===== src/rtl/alu_pkg.sv =====
// -----------------------------------------------------------------------------
// alu_pkg
// Shared definitions for the ALU issue path:
//   - alu_issue_state_e : issue sequencer FSM states
//   - RS_SEL_RS1/RS2    : encoding of the rs_data_sel operand select
//   - ALU_* widths      : default widths shared with the ALU interface
// -----------------------------------------------------------------------------
package alu_pkg;

    localparam int ALU_BUS_WIDTH      = 32;
    localparam int ALU_OPCODE_WIDTH   = 4;
    localparam int ALU_REG_ADDR_WIDTH = 5;
    localparam int ALU_TIMEOUT_CYCLES = 256;

    localparam logic RS_SEL_RS1 = 1'b0;
    localparam logic RS_SEL_RS2 = 1'b1;

    typedef enum logic [2:0] {
        ST_IDLE      = 3'd0,
        ST_SEND_RS1  = 3'd1,
        ST_SEND_RS2  = 3'd2,
        ST_WAIT_DONE = 3'd3,
        ST_WRITEBACK = 3'd4
    } alu_issue_state_e;

endpackage : alu_pkg


===== src/rtl/alu_issue_timer.sv =====
// -----------------------------------------------------------------------------
// alu_issue_timer
// WAIT_DONE watchdog for alu_issue_seq. Only instantiated when the
// ALU_ISSUE_TIMEOUT_EN macro is defined.
// Ports:
//   clk       in  : clock, rising edge
//   rst       in  : asynchronous active-high reset
//   i_run     in  : high while the sequencer sits in WAIT_DONE
//   o_expired out : high in the TIMEOUT_CYCLES-th consecutive i_run cycle
// -----------------------------------------------------------------------------
module alu_issue_timer
    import alu_pkg::*;
#(
    parameter int TIMEOUT_CYCLES = ALU_TIMEOUT_CYCLES
) (
    input  logic clk,
    input  logic rst,
    input  logic i_run,
    output logic o_expired
);

    localparam int CNT_W = $clog2(TIMEOUT_CYCLES + 1);

    logic [CNT_W-1:0] r_count;

    // The counter rests at zero outside WAIT_DONE, so every entry starts
    // from a cleared count; the first WAIT_DONE cycle is count 0.
    // NOTE: sequential state is only ever written with <= so that every
    // flop samples pre-edge values regardless of statement order.
    always_ff @(posedge clk or posedge rst) begin
        if (rst) begin
            r_count <= '0;
        end else if (!i_run) begin
            r_count <= '0;
        end else begin
            r_count <= r_count + 1'b1;
        end
    end

    assign o_expired = i_run && (r_count == CNT_W'(TIMEOUT_CYCLES - 1));

endmodule : alu_issue_timer


===== src/rtl/alu_issue_seq.sv =====
// -----------------------------------------------------------------------------
// alu_issue_seq
// Issue sequencer in front of the ALU. Accepts one decoded instruction over a
// valid/ready handshake, serialises rs1 and then rs2 (skipped for immediate
// ops) onto the shared rs_data bus, waits for op_done, and issues a one-cycle
// writeback strobe carrying the captured ALU result.
//
// Optional feature: define ALU_ISSUE_TIMEOUT_EN to build a WAIT_DONE watchdog
// (alu_issue_timer). Without it issue_err is tied low and WAIT_DONE waits
// indefinitely.
//
// Ports (all outputs registered, all reset to 0):
//   clk, rst                 : clock / asynchronous active-high reset
//   instr_valid/instr_ready  : instruction handshake
//   instr_op/rs1/rs2/imm     : opcode and operand values
//   instr_use_imm            : 1 = immediate replaces rs2
//   instr_rd                 : destination register index
//   rs_data/_sel/_valid      : serialised operand toward the ALU
//   op_code, imme_value      : opcode and immediate toward the ALU
//   alu_out, alu_valid_out   : ALU result and its qualifier
//   op_done                  : ALU finished the current instruction
//   wb_valid/wb_rd/wb_data   : writeback strobe toward the register file
//   issue_err                : one-cycle WAIT_DONE timeout strobe
// -----------------------------------------------------------------------------
module alu_issue_seq
    import alu_pkg::*;
#(
    parameter int BUS_WIDTH      = ALU_BUS_WIDTH,
    parameter int OPCODE_WIDTH   = ALU_OPCODE_WIDTH,
    parameter int REG_ADDR_WIDTH = ALU_REG_ADDR_WIDTH,
    parameter int TIMEOUT_CYCLES = ALU_TIMEOUT_CYCLES
) (
    input  logic                      clk,
    input  logic                      rst,
    input  logic                      instr_valid,
    output logic                      instr_ready,
    input  logic [OPCODE_WIDTH-1:0]   instr_op,
    input  logic [BUS_WIDTH-1:0]      instr_rs1,
    input  logic [BUS_WIDTH-1:0]      instr_rs2,
    input  logic [BUS_WIDTH-1:0]      instr_imm,
    input  logic                      instr_use_imm,
    input  logic [REG_ADDR_WIDTH-1:0] instr_rd,
    output logic [BUS_WIDTH-1:0]      rs_data,
    output logic                      rs_data_sel,
    output logic                      rs_data_valid,
    output logic [OPCODE_WIDTH-1:0]   op_code,
    output logic [BUS_WIDTH-1:0]      imme_value,
    input  logic [BUS_WIDTH-1:0]      alu_out,
    input  logic                      alu_valid_out,
    input  logic                      op_done,
    output logic                      wb_valid,
    output logic [REG_ADDR_WIDTH-1:0] wb_rd,
    output logic [BUS_WIDTH-1:0]      wb_data,
    output logic                      issue_err
);

    if (TIMEOUT_CYCLES < 1) begin : g_bad_timeout
        $error("alu_issue_seq: TIMEOUT_CYCLES must be at least 1");
    end

    alu_issue_state_e r_state;
    alu_issue_state_e w_next_state;
    logic             w_accept;
    logic             w_issue_err;
    logic             w_timeout;
    logic             w_in_wait;

    // rs1 is needed only in SEND_RS1, the cycle right after accept, so the
    // rs_data register loads it straight from the input and no copy is kept.
    logic [OPCODE_WIDTH-1:0]   r_op;
    logic [BUS_WIDTH-1:0]      r_rs2;
    logic [BUS_WIDTH-1:0]      r_imm;
    logic                      r_use_imm;
    logic [REG_ADDR_WIDTH-1:0] r_rd;
    logic [BUS_WIDTH-1:0]      r_result;
    logic                      r_captured;

    assign w_in_wait = (r_state == ST_WAIT_DONE);

`ifdef ALU_ISSUE_TIMEOUT_EN
    alu_issue_timer #(
        .TIMEOUT_CYCLES (TIMEOUT_CYCLES)
    ) u_timer (
        .clk       (clk),
        .rst       (rst),
        .i_run     (w_in_wait),
        .o_expired (w_timeout)
    );
`else
    assign w_timeout = 1'b0;
`endif

    // Next-state decode. All outputs are registered from the next state,
    // so each output appears in the same cycle as the state it belongs to.
    // NOTE: every variable assigned here gets a default first; a path that
    // skipped an assignment would otherwise infer a latch.
    always_comb begin
        w_next_state = r_state;
        w_accept     = 1'b0;
        w_issue_err  = 1'b0;
        case (r_state)
            ST_IDLE: begin
                if (instr_valid && instr_ready) begin
                    w_accept     = 1'b1;
                    w_next_state = ST_SEND_RS1;
                end
            end
            ST_SEND_RS1: begin
                w_next_state = r_use_imm ? ST_WAIT_DONE : ST_SEND_RS2;
            end
            ST_SEND_RS2: begin
                w_next_state = ST_WAIT_DONE;
            end
            ST_WAIT_DONE: begin
                // op_done wins over a timeout in the terminal-count cycle.
                if (op_done) begin
                    w_next_state = (r_captured || alu_valid_out) ? ST_WRITEBACK : ST_IDLE;
                end else if (w_timeout) begin
                    w_issue_err  = 1'b1;
                    w_next_state = ST_IDLE;
                end
            end
            ST_WRITEBACK: begin
                w_next_state = ST_IDLE;
            end
            default: begin
                w_next_state = ST_IDLE;
            end
        endcase
    end

    always_ff @(posedge clk or posedge rst) begin
        if (rst) begin
            r_state <= ST_IDLE;
        end else begin
            r_state <= w_next_state;
        end
    end

    // Instruction latches and result capture.
    // NOTE: the datapath registers are reset as well, so a reset can never
    // let a stale rd or result reach a later writeback.
    always_ff @(posedge clk or posedge rst) begin
        if (rst) begin
            r_op       <= '0;
            r_rs2      <= '0;
            r_imm      <= '0;
            r_use_imm  <= 1'b0;
            r_rd       <= '0;
            r_result   <= '0;
            r_captured <= 1'b0;
        end else begin
            if (w_accept) begin
                r_op       <= instr_op;
                r_rs2      <= instr_rs2;
                r_imm      <= instr_imm;
                r_use_imm  <= instr_use_imm;
                r_rd       <= instr_rd;
                r_captured <= 1'b0;
            end else if (w_in_wait && alu_valid_out) begin
                r_result   <= alu_out;
                r_captured <= 1'b1;
            end
        end
    end

    // Registered outputs. The accept edge loads from the instruction inputs
    // directly because the latches only become valid after that same edge.
    always_ff @(posedge clk or posedge rst) begin
        if (rst) begin
            instr_ready   <= 1'b0;
            rs_data       <= '0;
            rs_data_sel   <= RS_SEL_RS1;
            rs_data_valid <= 1'b0;
            op_code       <= '0;
            imme_value    <= '0;
            wb_valid      <= 1'b0;
            wb_rd         <= '0;
            wb_data       <= '0;
            issue_err     <= 1'b0;
        end else begin
            instr_ready   <= (w_next_state == ST_IDLE);
            rs_data_valid <= (w_next_state == ST_SEND_RS1) || (w_next_state == ST_SEND_RS2);
            rs_data_sel   <= (w_next_state == ST_SEND_RS2) ? RS_SEL_RS2 : RS_SEL_RS1;
            issue_err     <= w_issue_err;

            if (w_accept) begin
                rs_data <= instr_rs1;
            end else if (w_next_state == ST_SEND_RS2) begin
                rs_data <= r_rs2;
            end else begin
                rs_data <= '0;
            end

            if (w_accept) begin
                op_code    <= instr_op;
                imme_value <= instr_imm;
            end else if ((w_next_state == ST_SEND_RS2) || (w_next_state == ST_WAIT_DONE)) begin
                op_code    <= r_op;
                imme_value <= r_imm;
            end else begin
                op_code    <= '0;
                imme_value <= '0;
            end

            // A result arriving together with op_done is newer than any
            // earlier capture, so it takes precedence.
            if (w_next_state == ST_WRITEBACK) begin
                wb_valid <= (r_rd != '0);
                wb_rd    <= r_rd;
                wb_data  <= alu_valid_out ? alu_out : r_result;
            end else begin
                wb_valid <= 1'b0;
                wb_rd    <= '0;
                wb_data  <= '0;
            end
        end
    end

endmodule : alu_issue_seq

===== config.mk =====
export PLATFORM = ihp-sg13g2
export DESIGN_NAME = alu_issue_seq
export DESIGN_NICKNAME = d
export VERILOG_FILES = /design/src/rtl/alu_pkg.sv /design/src/rtl/alu_issue_timer.sv /design/src/rtl/alu_issue_seq.sv
export SDC_FILE = /design/constraint.sdc
export NUM_CORES = 1
export LEC_CHECK = 0
export BUFFER_PORTS_ARGS = -buffer_cell sg13g2_buf_2
export CAP_MARGIN = 40
export CORE_MARGIN = 35
export CORE_UTILIZATION = 40
export DETAILED_ROUTE_END_ITERATION = 8
export HOLD_SLACK_MARGIN = 0.15
export PLACE_DENSITY = 0.67
export SYNTH_ARGS = -nofsm -noshare
export SYNTH_HDL_FRONTEND = slang
export SYNTH_SLANG_ARGS = --single-unit
export TNS_END_PERCENT = 1

===== constraint.sdc =====
create_clock -name clk -period 4 [get_ports clk]
set_input_delay 0.2 -clock clk [delete_from_list [all_inputs] [get_ports clk]]
set_output_delay 0.2 -clock clk [all_outputs]
set_load 0.01 [all_outputs]

# ---- Yosys cells after proc, flatten, opt, wreduce, memory -nomap -nowiden
# Index checks and enable logic that the tools add are counted.
dict set report word_totals {
  out_inout_bits 110
  reg_bits 219
}
dict set report classes {
  mux 20
  bitwise 1
  n_reduce_logical 10
  n_eq_ne 7
}
# cell count
set ops {}
lappend ops {{$mux 32} 6}
lappend ops {{$eq 3x2->1 const B} 4}
lappend ops {{$pmux 3 s4} 1}
lappend ops {{$mux 3} 3}
lappend ops {{$mux 4} 2}
lappend ops {{$mux 1} 7}
lappend ops {{$eq 3x1->1 const B} 2}
lappend ops {{$logic_not 3->1} 2}
lappend ops {{$mux 5} 1}
lappend ops {{$reduce_bool 5->1} 1}
lappend ops {{$eq 3x3->1 const B} 1}
lappend ops {{$logic_or 1x1->1} 3}
lappend ops {{$logic_and 1x1->1} 2}
lappend ops {{$reduce_and 2->1} 1}
lappend ops {{$reduce_bool 2->1} 1}
lappend ops {{$not 1->1} 1}

# ---- Longest topological paths before layout
# Gate-level depths: netlist of run 1.
dict set report depth {
  depth_word 8
  ltp_mapped 7
  ltp_nobuf 4
}

# ---- Worst setup path after synthesis of run 1
# OpenSTA, ideal clock, no wires.
dict set report synth_path {
  path_type {register to register}
  from {register r_state[1]}
  to {register r_rs2[10]}
  path_slack_ns 2.998
  arrival_time_ns 0.880
  stages_incl_launch_ff 8
  n_path_buf 4
  t_required_ns 3.878
  synth_period_minus_slack_ns 1.002
  cell_sequence {dfrbpq_1 -> buf_8 -> nand2b_2 -> buf_4 -> nor3_2 -> buf_8 -> buf_8 -> mux2_1}
}
dict set report synth_between {
  elab_chain_len 2
}
# element line
set synth_lines {}
lappend synth_lines {{start: declaration} alu_issue_seq.sv:61} ;# alu_issue_state_e r_state;
lappend synth_lines {{start signal: assignment} alu_issue_seq.sv:136} ;# r_state <= w_next_state;
lappend synth_lines {{$logic_not 3->1} alu_issue_seq.sv:101} ;# case (r_state)
lappend synth_lines {{$mux 1} alu_issue_seq.sv:101}
lappend synth_lines {{end signal: assignment} alu_issue_seq.sv:155} ;# r_rs2 <= instr_rs2;
lappend synth_lines {{end: declaration} alu_issue_seq.sv:71} ;# logic [BUS_WIDTH-1:0] r_rs2;
# No other way between the ends.
# A chain may end at the register's enable or synchronous reset.

==> metrics.yaml, run 1 <==
post_cts_resized: 0
rrSetupSlack_ps: 2250
cts_setup_buffers: 0
fin_tns_setup_ps: 0
avgRoutedWirePerCell_um: 34.4
outcome: "complete, no violations"
drt_wl_total_um: 40300
worstSetupStartpointType: "input port"
grt_max_degree: 9
crit_path_max_fanout: 8
drv_fanout: 0
syn_nets: 856
slew_headroom_pct: 86.8
diodes: 0
p_leak_nw: 1290
cts-buffers-inserted: 33
nets: 1317
crit_arrival_ps: 1880
critPathLaunch: "rst"
setup_viol: 0
metal4_length_um: 1190
vias: 6885
hold_viol_final: 0
dp_hpwl_um: 30700
crit_end: "r_rs2[3]$_DFFE_PP0P_"
grt_usage_pct: 7.06
place_area_mm2: 0.0184
routed_via_density: 5.87
ys_seq_area_share_pct: 66.9
regArea_mm2: 0.0107
start_util_pct: 40.8
finClkSkew_ps: 8.15
clock-sinks: 219
crit_required_ps: 4120
core-area_mm2: 0.0393
io_buffers: 251
holdPathStages: 4
drt_first_pass_iters: 4
clkLatencyLatePin_ps: 300
initialDrtViolationCount: 298
antenna_found_initial: 0
maxCapViolations: 0
multi_input_area_mm2: 0.00427
globalRoute.totalOverflow: 0
rsz0062_at_grt: "no"
drive_gt1_share_pct: 25.0
final.min_clock_period_ps: 1760
wl_metal2_um: 21200
h-tree-depth: 2
end_kind: "async pin"
cts_buffer_depth: 3
placementRows: 52
finalInstanceArea_mm2: 0.0220
ys_warn_count: 1
reg2reg_from: "r_state[2]$_DFF_PP0_"
grt_pass1_vias: 7344
criticalPathCategory: "input port to async pin"
syn_avg_cell_area_um2: 22.5
nFillCells: 1918
nWellTaps: 0
worst_pin_slew_ps: 330
syn_area_mm2: 0.0160
io_pins: 253
synthToLayoutAreaGrowth_pct: 36.9
r2r-end: "r_rs2[4]$_DFFE_PP0P_"
final_antenna_net_count: 0
slew_violations: 0
yosysUniqueCellTypes: 28
die_h_um: 270
cts_tree: "built"
drc: 0
cts-root-buf: "buf_8"
synthCells: 713
metal3_length_um: 17900
max_freq_mhz: 568
min_path_type: "input port to register"
vdd_ir_drop_max_mv: 6.21
min_period_over_period_pct: 44.0
ys_seq_elements: 219
design.die.area_mm2: 0.0731
place.gp.congestion: 0.560
power_density_mw_per_mm2: 339
die_x_um: 270
r2r_cells: 6
path_clk_slew_ps: 30
grt_pass1_wl_um: 58600
==> per-stage QoR <==
stage               std cells  hold WS (ps)  power, mW  utilization, %  setup slack (ps)
floorplan                 713           264       5.17               -              1710
global placement         1008           275       5.62            46.7              2350
detailed placement       1008           276       5.65            46.7              2230
CTS                      1173           151       7.48            55.8              2220
global route             1173           161       7.74            55.8              2070
finish                   1173           171       7.45            55.8              2240
==> state kept, by name, indices dropped and copies added, names as in the netlist <==
register	count
rs_data	32
r_op	4
wb_valid	1
rs_data_sel	1
r_use_imm	1
r_captured	1
r_imm	32
op_code	4
imme_value	32
r_rs2	32
r_rd	5
r_state	3
r_result	32
wb_data	32
instr_ready	1
rs_data_valid	1
wb_rd	5
==> routing by layer <==
layer,vias up,global-route usage [%],share of wire [%]
Metal5,-,0,0
Metal4,0,0.401,2.9
Metal3,131,11.3,44
Metal2,3254,17.2,53
Metal1,3500,-,-
==> cells by family after synthesis <==
logic type      share of synthesized area, %
other cells                           0.0452
simple gates                            9.06
compound gates                          9.61
flops                                   66.9
mux                                     7.92
buf+inv                                 6.50
==> worst max-delay path: stages <==
cell and delay [ps]:
dlygate4sd3_1 360, buf_2 80, inv_2 80, buf_1 170, buf_2 170, buf_1 180, buf_1 210, buf_1 210
buf_1 220
==> worst min-delay path by stage <==
stage                              startpoint                    end  slack (ps)
after floorplan           r_rd[3]$_DFFE_PP0P_     wb_rd[3]$_DFF_PP0_         260
after global placement    r_rd[4]$_DFFE_PP0P_     wb_rd[4]$_DFF_PP0_         280
final                           instr_imm[10]  r_imm[10]$_DFFE_PP0P_         170
after global routing            instr_imm[27]  r_imm[27]$_DFFE_PP0P_         160
after CTS                       instr_imm[27]  r_imm[27]$_DFFE_PP0P_         150
after detailed placement  r_rd[1]$_DFFE_PP0P_     wb_rd[1]$_DFF_PP0_         280
==> layout by cell type (no fill, tap or decap), types with 2 or more instances in the layout <==
master	synthesis	final
nor4_1	37	37
a21oi_1	33	33
buf_16	0	29
a21o_1	72	72
and2_1	38	38
dlygate4sd3_1	0	131
inv_2	1	2
dfrbpq_1	219	219
buf_1	15	96
o21ai_1	35	35
mux2_1	70	70
nor2_2	2	2
or2_1	2	2
inv_1	72	71
nor2_1	34	34
nor2b_1	2	2
nor3_2	2	2
buf_2	18	252
nand3_1	32	32
buf_8	9	5
==> report_power, final <==
part           switching (mW)  internal (mW)
clock                   0.602           1.14
combinational           0.685          0.724
sequential              0.225           4.07
==> Yosys cell counts <==
cell type  number  area, um^2
nor4_1         37         403
nor3_1          1        9.07
nor3_2          2        32.7
mux2_1         70        1270
and3_1          1        12.7
buf_2          18         163
nand2_1         1        7.26
nand3b_1        1        12.7
o21ai_1        35         318
buf_1          15         109
nor2_2          2        21.8
nand3_1        32         290
a21o_1         72         914
nand2b_1        1        9.07
a21oi_1        33         299
nand2b_2        1        14.5
nor2b_1         2        18.1
or3_1           1        12.7
buf_8           9         212
and2_1         38         345
a22oi_1         1        10.8
tielo           1        7.26
inv_2           1        7.26
buf_4          11         160
dfrbpq_1      219       10700
nor2_1         34         247
inv_1          72         392
or2_1           2        18.1
==> final cells by class <==
class                           instances  area share [%]
Multi-Input combinational cell        367            19.4
Timing Repair Buffer                  479            23.3
Tie cell                                1          0.0331
Clock buffer                           34            6.53
Sequential cell                       219            48.9
Inverter                               73            1.83
==> what timing repair did <==
action,CTS,global route
hold buffers,131,0
endpoints found under the hold margin,191,0
setup endpoints to repair,0,0
Power figures use the tool's default switching activity.
==> run 2: changes to the inputs <==
==> constraint.sdc (replaced) <==
create_clock -name clk -period 1.5 [get_ports clk]
set_input_delay 0.075 -clock clk [delete_from_list [all_inputs] [get_ports clk]]
set_output_delay 0.075 -clock clk [all_outputs]
set_load 0.01 [all_outputs]
==> run 2 against run 1 <==
- cell count increased by 2.4%
- worst hold slack better by 15 ps
- die area unchanged
- largest cell class unchanged
- combinational power rose to 2.8 times the previous value
- power rose to 2.7 times the previous value
- critical path depth is 5 lower
==> metrics.yaml, run 2 (synthesis gave the netlist of run 1 again) <==
min_period_over_period_pct: 91.2
synthToLayoutAreaGrowth_pct: 40.1
nWellTaps: 0  # unchanged
drive_gt1_share_pct: 26.6  # +1.7 points
crit_arrival_ps: 1550  # -330 ps
maxCapViolations: 0  # unchanged
grt_pass1_wl_um: 58800  # +0.21%
cp_cell_sequence: "nand2b_2 > nor3_2 > mux2_1 > dlygate4sd3_1"
timing.final.ws_setup_ps: 132  # -2110 ps
io_pins: 253  # unchanged
routed_via_density: 5.78  # -1.5%
clkLatencyLatePin_ps: 300  # about the same
crit_family: "simple AND/OR/NAND/NOR gates"
clock-sinks: 219  # unchanged
initialDrtViolationCount: 334  # +12%
diodes: 0  # unchanged
min_path_type: "input port to register"
hold_viol_final: 0  # unchanged
cts_buffer_depth: 3  # unchanged
cts-buffers-inserted: 33  # unchanged
placementRows: 52  # unchanged
outcome: "complete, no violations"
globalRoute.totalOverflow: 0  # unchanged
fin_tns_setup_ps: 0  # unchanged
slew_headroom_pct: 88.2  # +1.4 points
drt_first_pass_iters: 4  # unchanged
grt_pass1_vias: 7425  # +1.1%
crit_path_max_fanout: 7  # -1
power_density_mw_per_mm2: 896  # +160%
worst_pin_slew_ps: 295  # -35.0 ps
cts_tree: "built"
design.die.area_mm2: 0.0731  # unchanged
multi_input_area_mm2: 0.00427  # +0.13%
io_buffers: 251  # unchanged
end_kind: "register"
die_h_um: 270  # unchanged
regArea_mm2: 0.0107  # unchanged
start_util_pct: 40.8  # unchanged
dp_hpwl_um: 30300  # -1.1%
place.gp.congestion: 0.549  # -2.0%
layout_commonest_cell: "buf_2"
crit_required_ps: 1680  # -2440 ps
final_cell_mix: "266 x buf_2, 219 x dfrbpq_1, 143 x dlygate4sd3_1"
avgRoutedWirePerCell_um: 33.8  # -1.6%
cts-root-buf: "buf_8"
p_leak_nw: 1260  # -2.3%
nFillCells: 1922  # +0.21%
critPathBufInv: 1  # -8
dp_slack_ps: 3.96  # -2230 ps
max_freq_mhz: 731
path_clk_slew_ps: 30  # about the same
die_x_um: 270  # unchanged
drv_fanout: 0  # unchanged
grt_max_degree: 9  # unchanged
antenna_found_initial: 0  # unchanged
final.min_clock_period_ps: 1370
grt_usage_pct: 7.07  # +0.010 points
vdd_ir_drop_max_mv: 14.2  # +130%
worstSetupStartpointType: "register"
slowest_stage: "dlygate4sd3_1"
slew_violations: 0  # unchanged
core-area_mm2: 0.0393  # unchanged
critPathMaxStageDelay_ps: 380  # +20 ps
rsz0062_at_grt: "no"
h-tree-depth: 2  # unchanged
drc: 0  # unchanged
drt_wl_total_um: 40700  # +0.80%
criticalPathCategory: "register to register"
setup_viol: 0  # unchanged
finClkSkew_ps: 9.96  # +1.81 ps
rrSetupSlack_ps: 130  # -2120 ps
vias: 6945  # +0.87%
nets: 1345  # +2.1%
final_antenna_net_count: 0  # unchanged
[run 2: cell count changes in the layout (fill, tap and decap cells not counted), moves of 3 or more]
| cell | delta |
|---|---|
| buf_8 | +9 |
| buf_1 | -10 |
| buf_2 | +14 |
| dlygate4sd3_1 | +12 |
| buf_4 | +3 |
[run 2: cell type report]
class                           count  share of cell area [%]
Tie cell                            1                  0.0323
Sequential cell                   219                    47.7
Timing Repair Buffer              507                    25.0
Clock buffer                       34                    6.38
Inverter                           73                    1.80
Multi-Input combinational cell    367                    19.0
[run 2: worst register-to-register path: stages (launching register included)]
cell and delay (ps):
dfrbpq_1 230, nand2b_2 160, nor3_2 260, mux2_1 220, dlygate4sd3_1 380
[run 2: what timing repair did]
action | 4_1_cts | 5_1_grt
setup buffers | 0 | 5
hold buffers | 143 | 0
endpoints found under the setup margin | 1 | 10
gates resized for setup | 0 | 1
pin swaps | 1 | 1
endpoints found under the hold margin | 211 | 0
[run 2: per-layer routing]
metal	vias to the layer above	track usage, %	share of wire, %	wire (um)
Metal1	3557	-	-	-
Metal2	3271	17.7	54	22000
Metal3	117	11.1	44	17900
Metal4	0	0.128	1.9	764
Metal5	-	0	0	0
[run 2: power breakdown]
part	total [mW]	switching (mW)	internal, mW
Sequential	11.5	0.596	10.9
Clock	4.66	1.62	3.04
Combinational	4.01	1.88	2.13
[run 2: final timing paths]
path                                       from                  endpoint  cells after the start
min                               alu_valid_out     wb_data[30]$_DFF_PP0_                      4
min reg2reg                 r_rd[0]$_DFFE_PP0P_        wb_rd[0]$_DFF_PP0_                      1
max                        r_state[1]$_DFF_PP0_     r_use_imm$_DFFE_PP0P_                      4
max in group asynchronous                   rst     r_rs2[30]$_DFFE_PP0P_                      6
max reg2reg                r_state[1]$_DFF_PP0_     r_use_imm$_DFFE_PP0P_                      4
min in group asynchronous                   rst  r_result[14]$_DFFE_PP0P_                      4
[run 2: metrics by stage]
step           cells  instance area [um^2]  power (mW)  hold slack [ps]  utilization, %
5_1_grt         1201                 22500        20.9              196            57.1
6_report        1201                 22500        20.1              186            57.1
3_5_place_dp    1019                 18600        15.2              252            47.4
4_1_cts         1196                 22400        20.2              181            57.0
3_3_place_gp    1018                 18600        15.1              252            47.4
2_1_floorplan    713                 16100        13.7              185               -
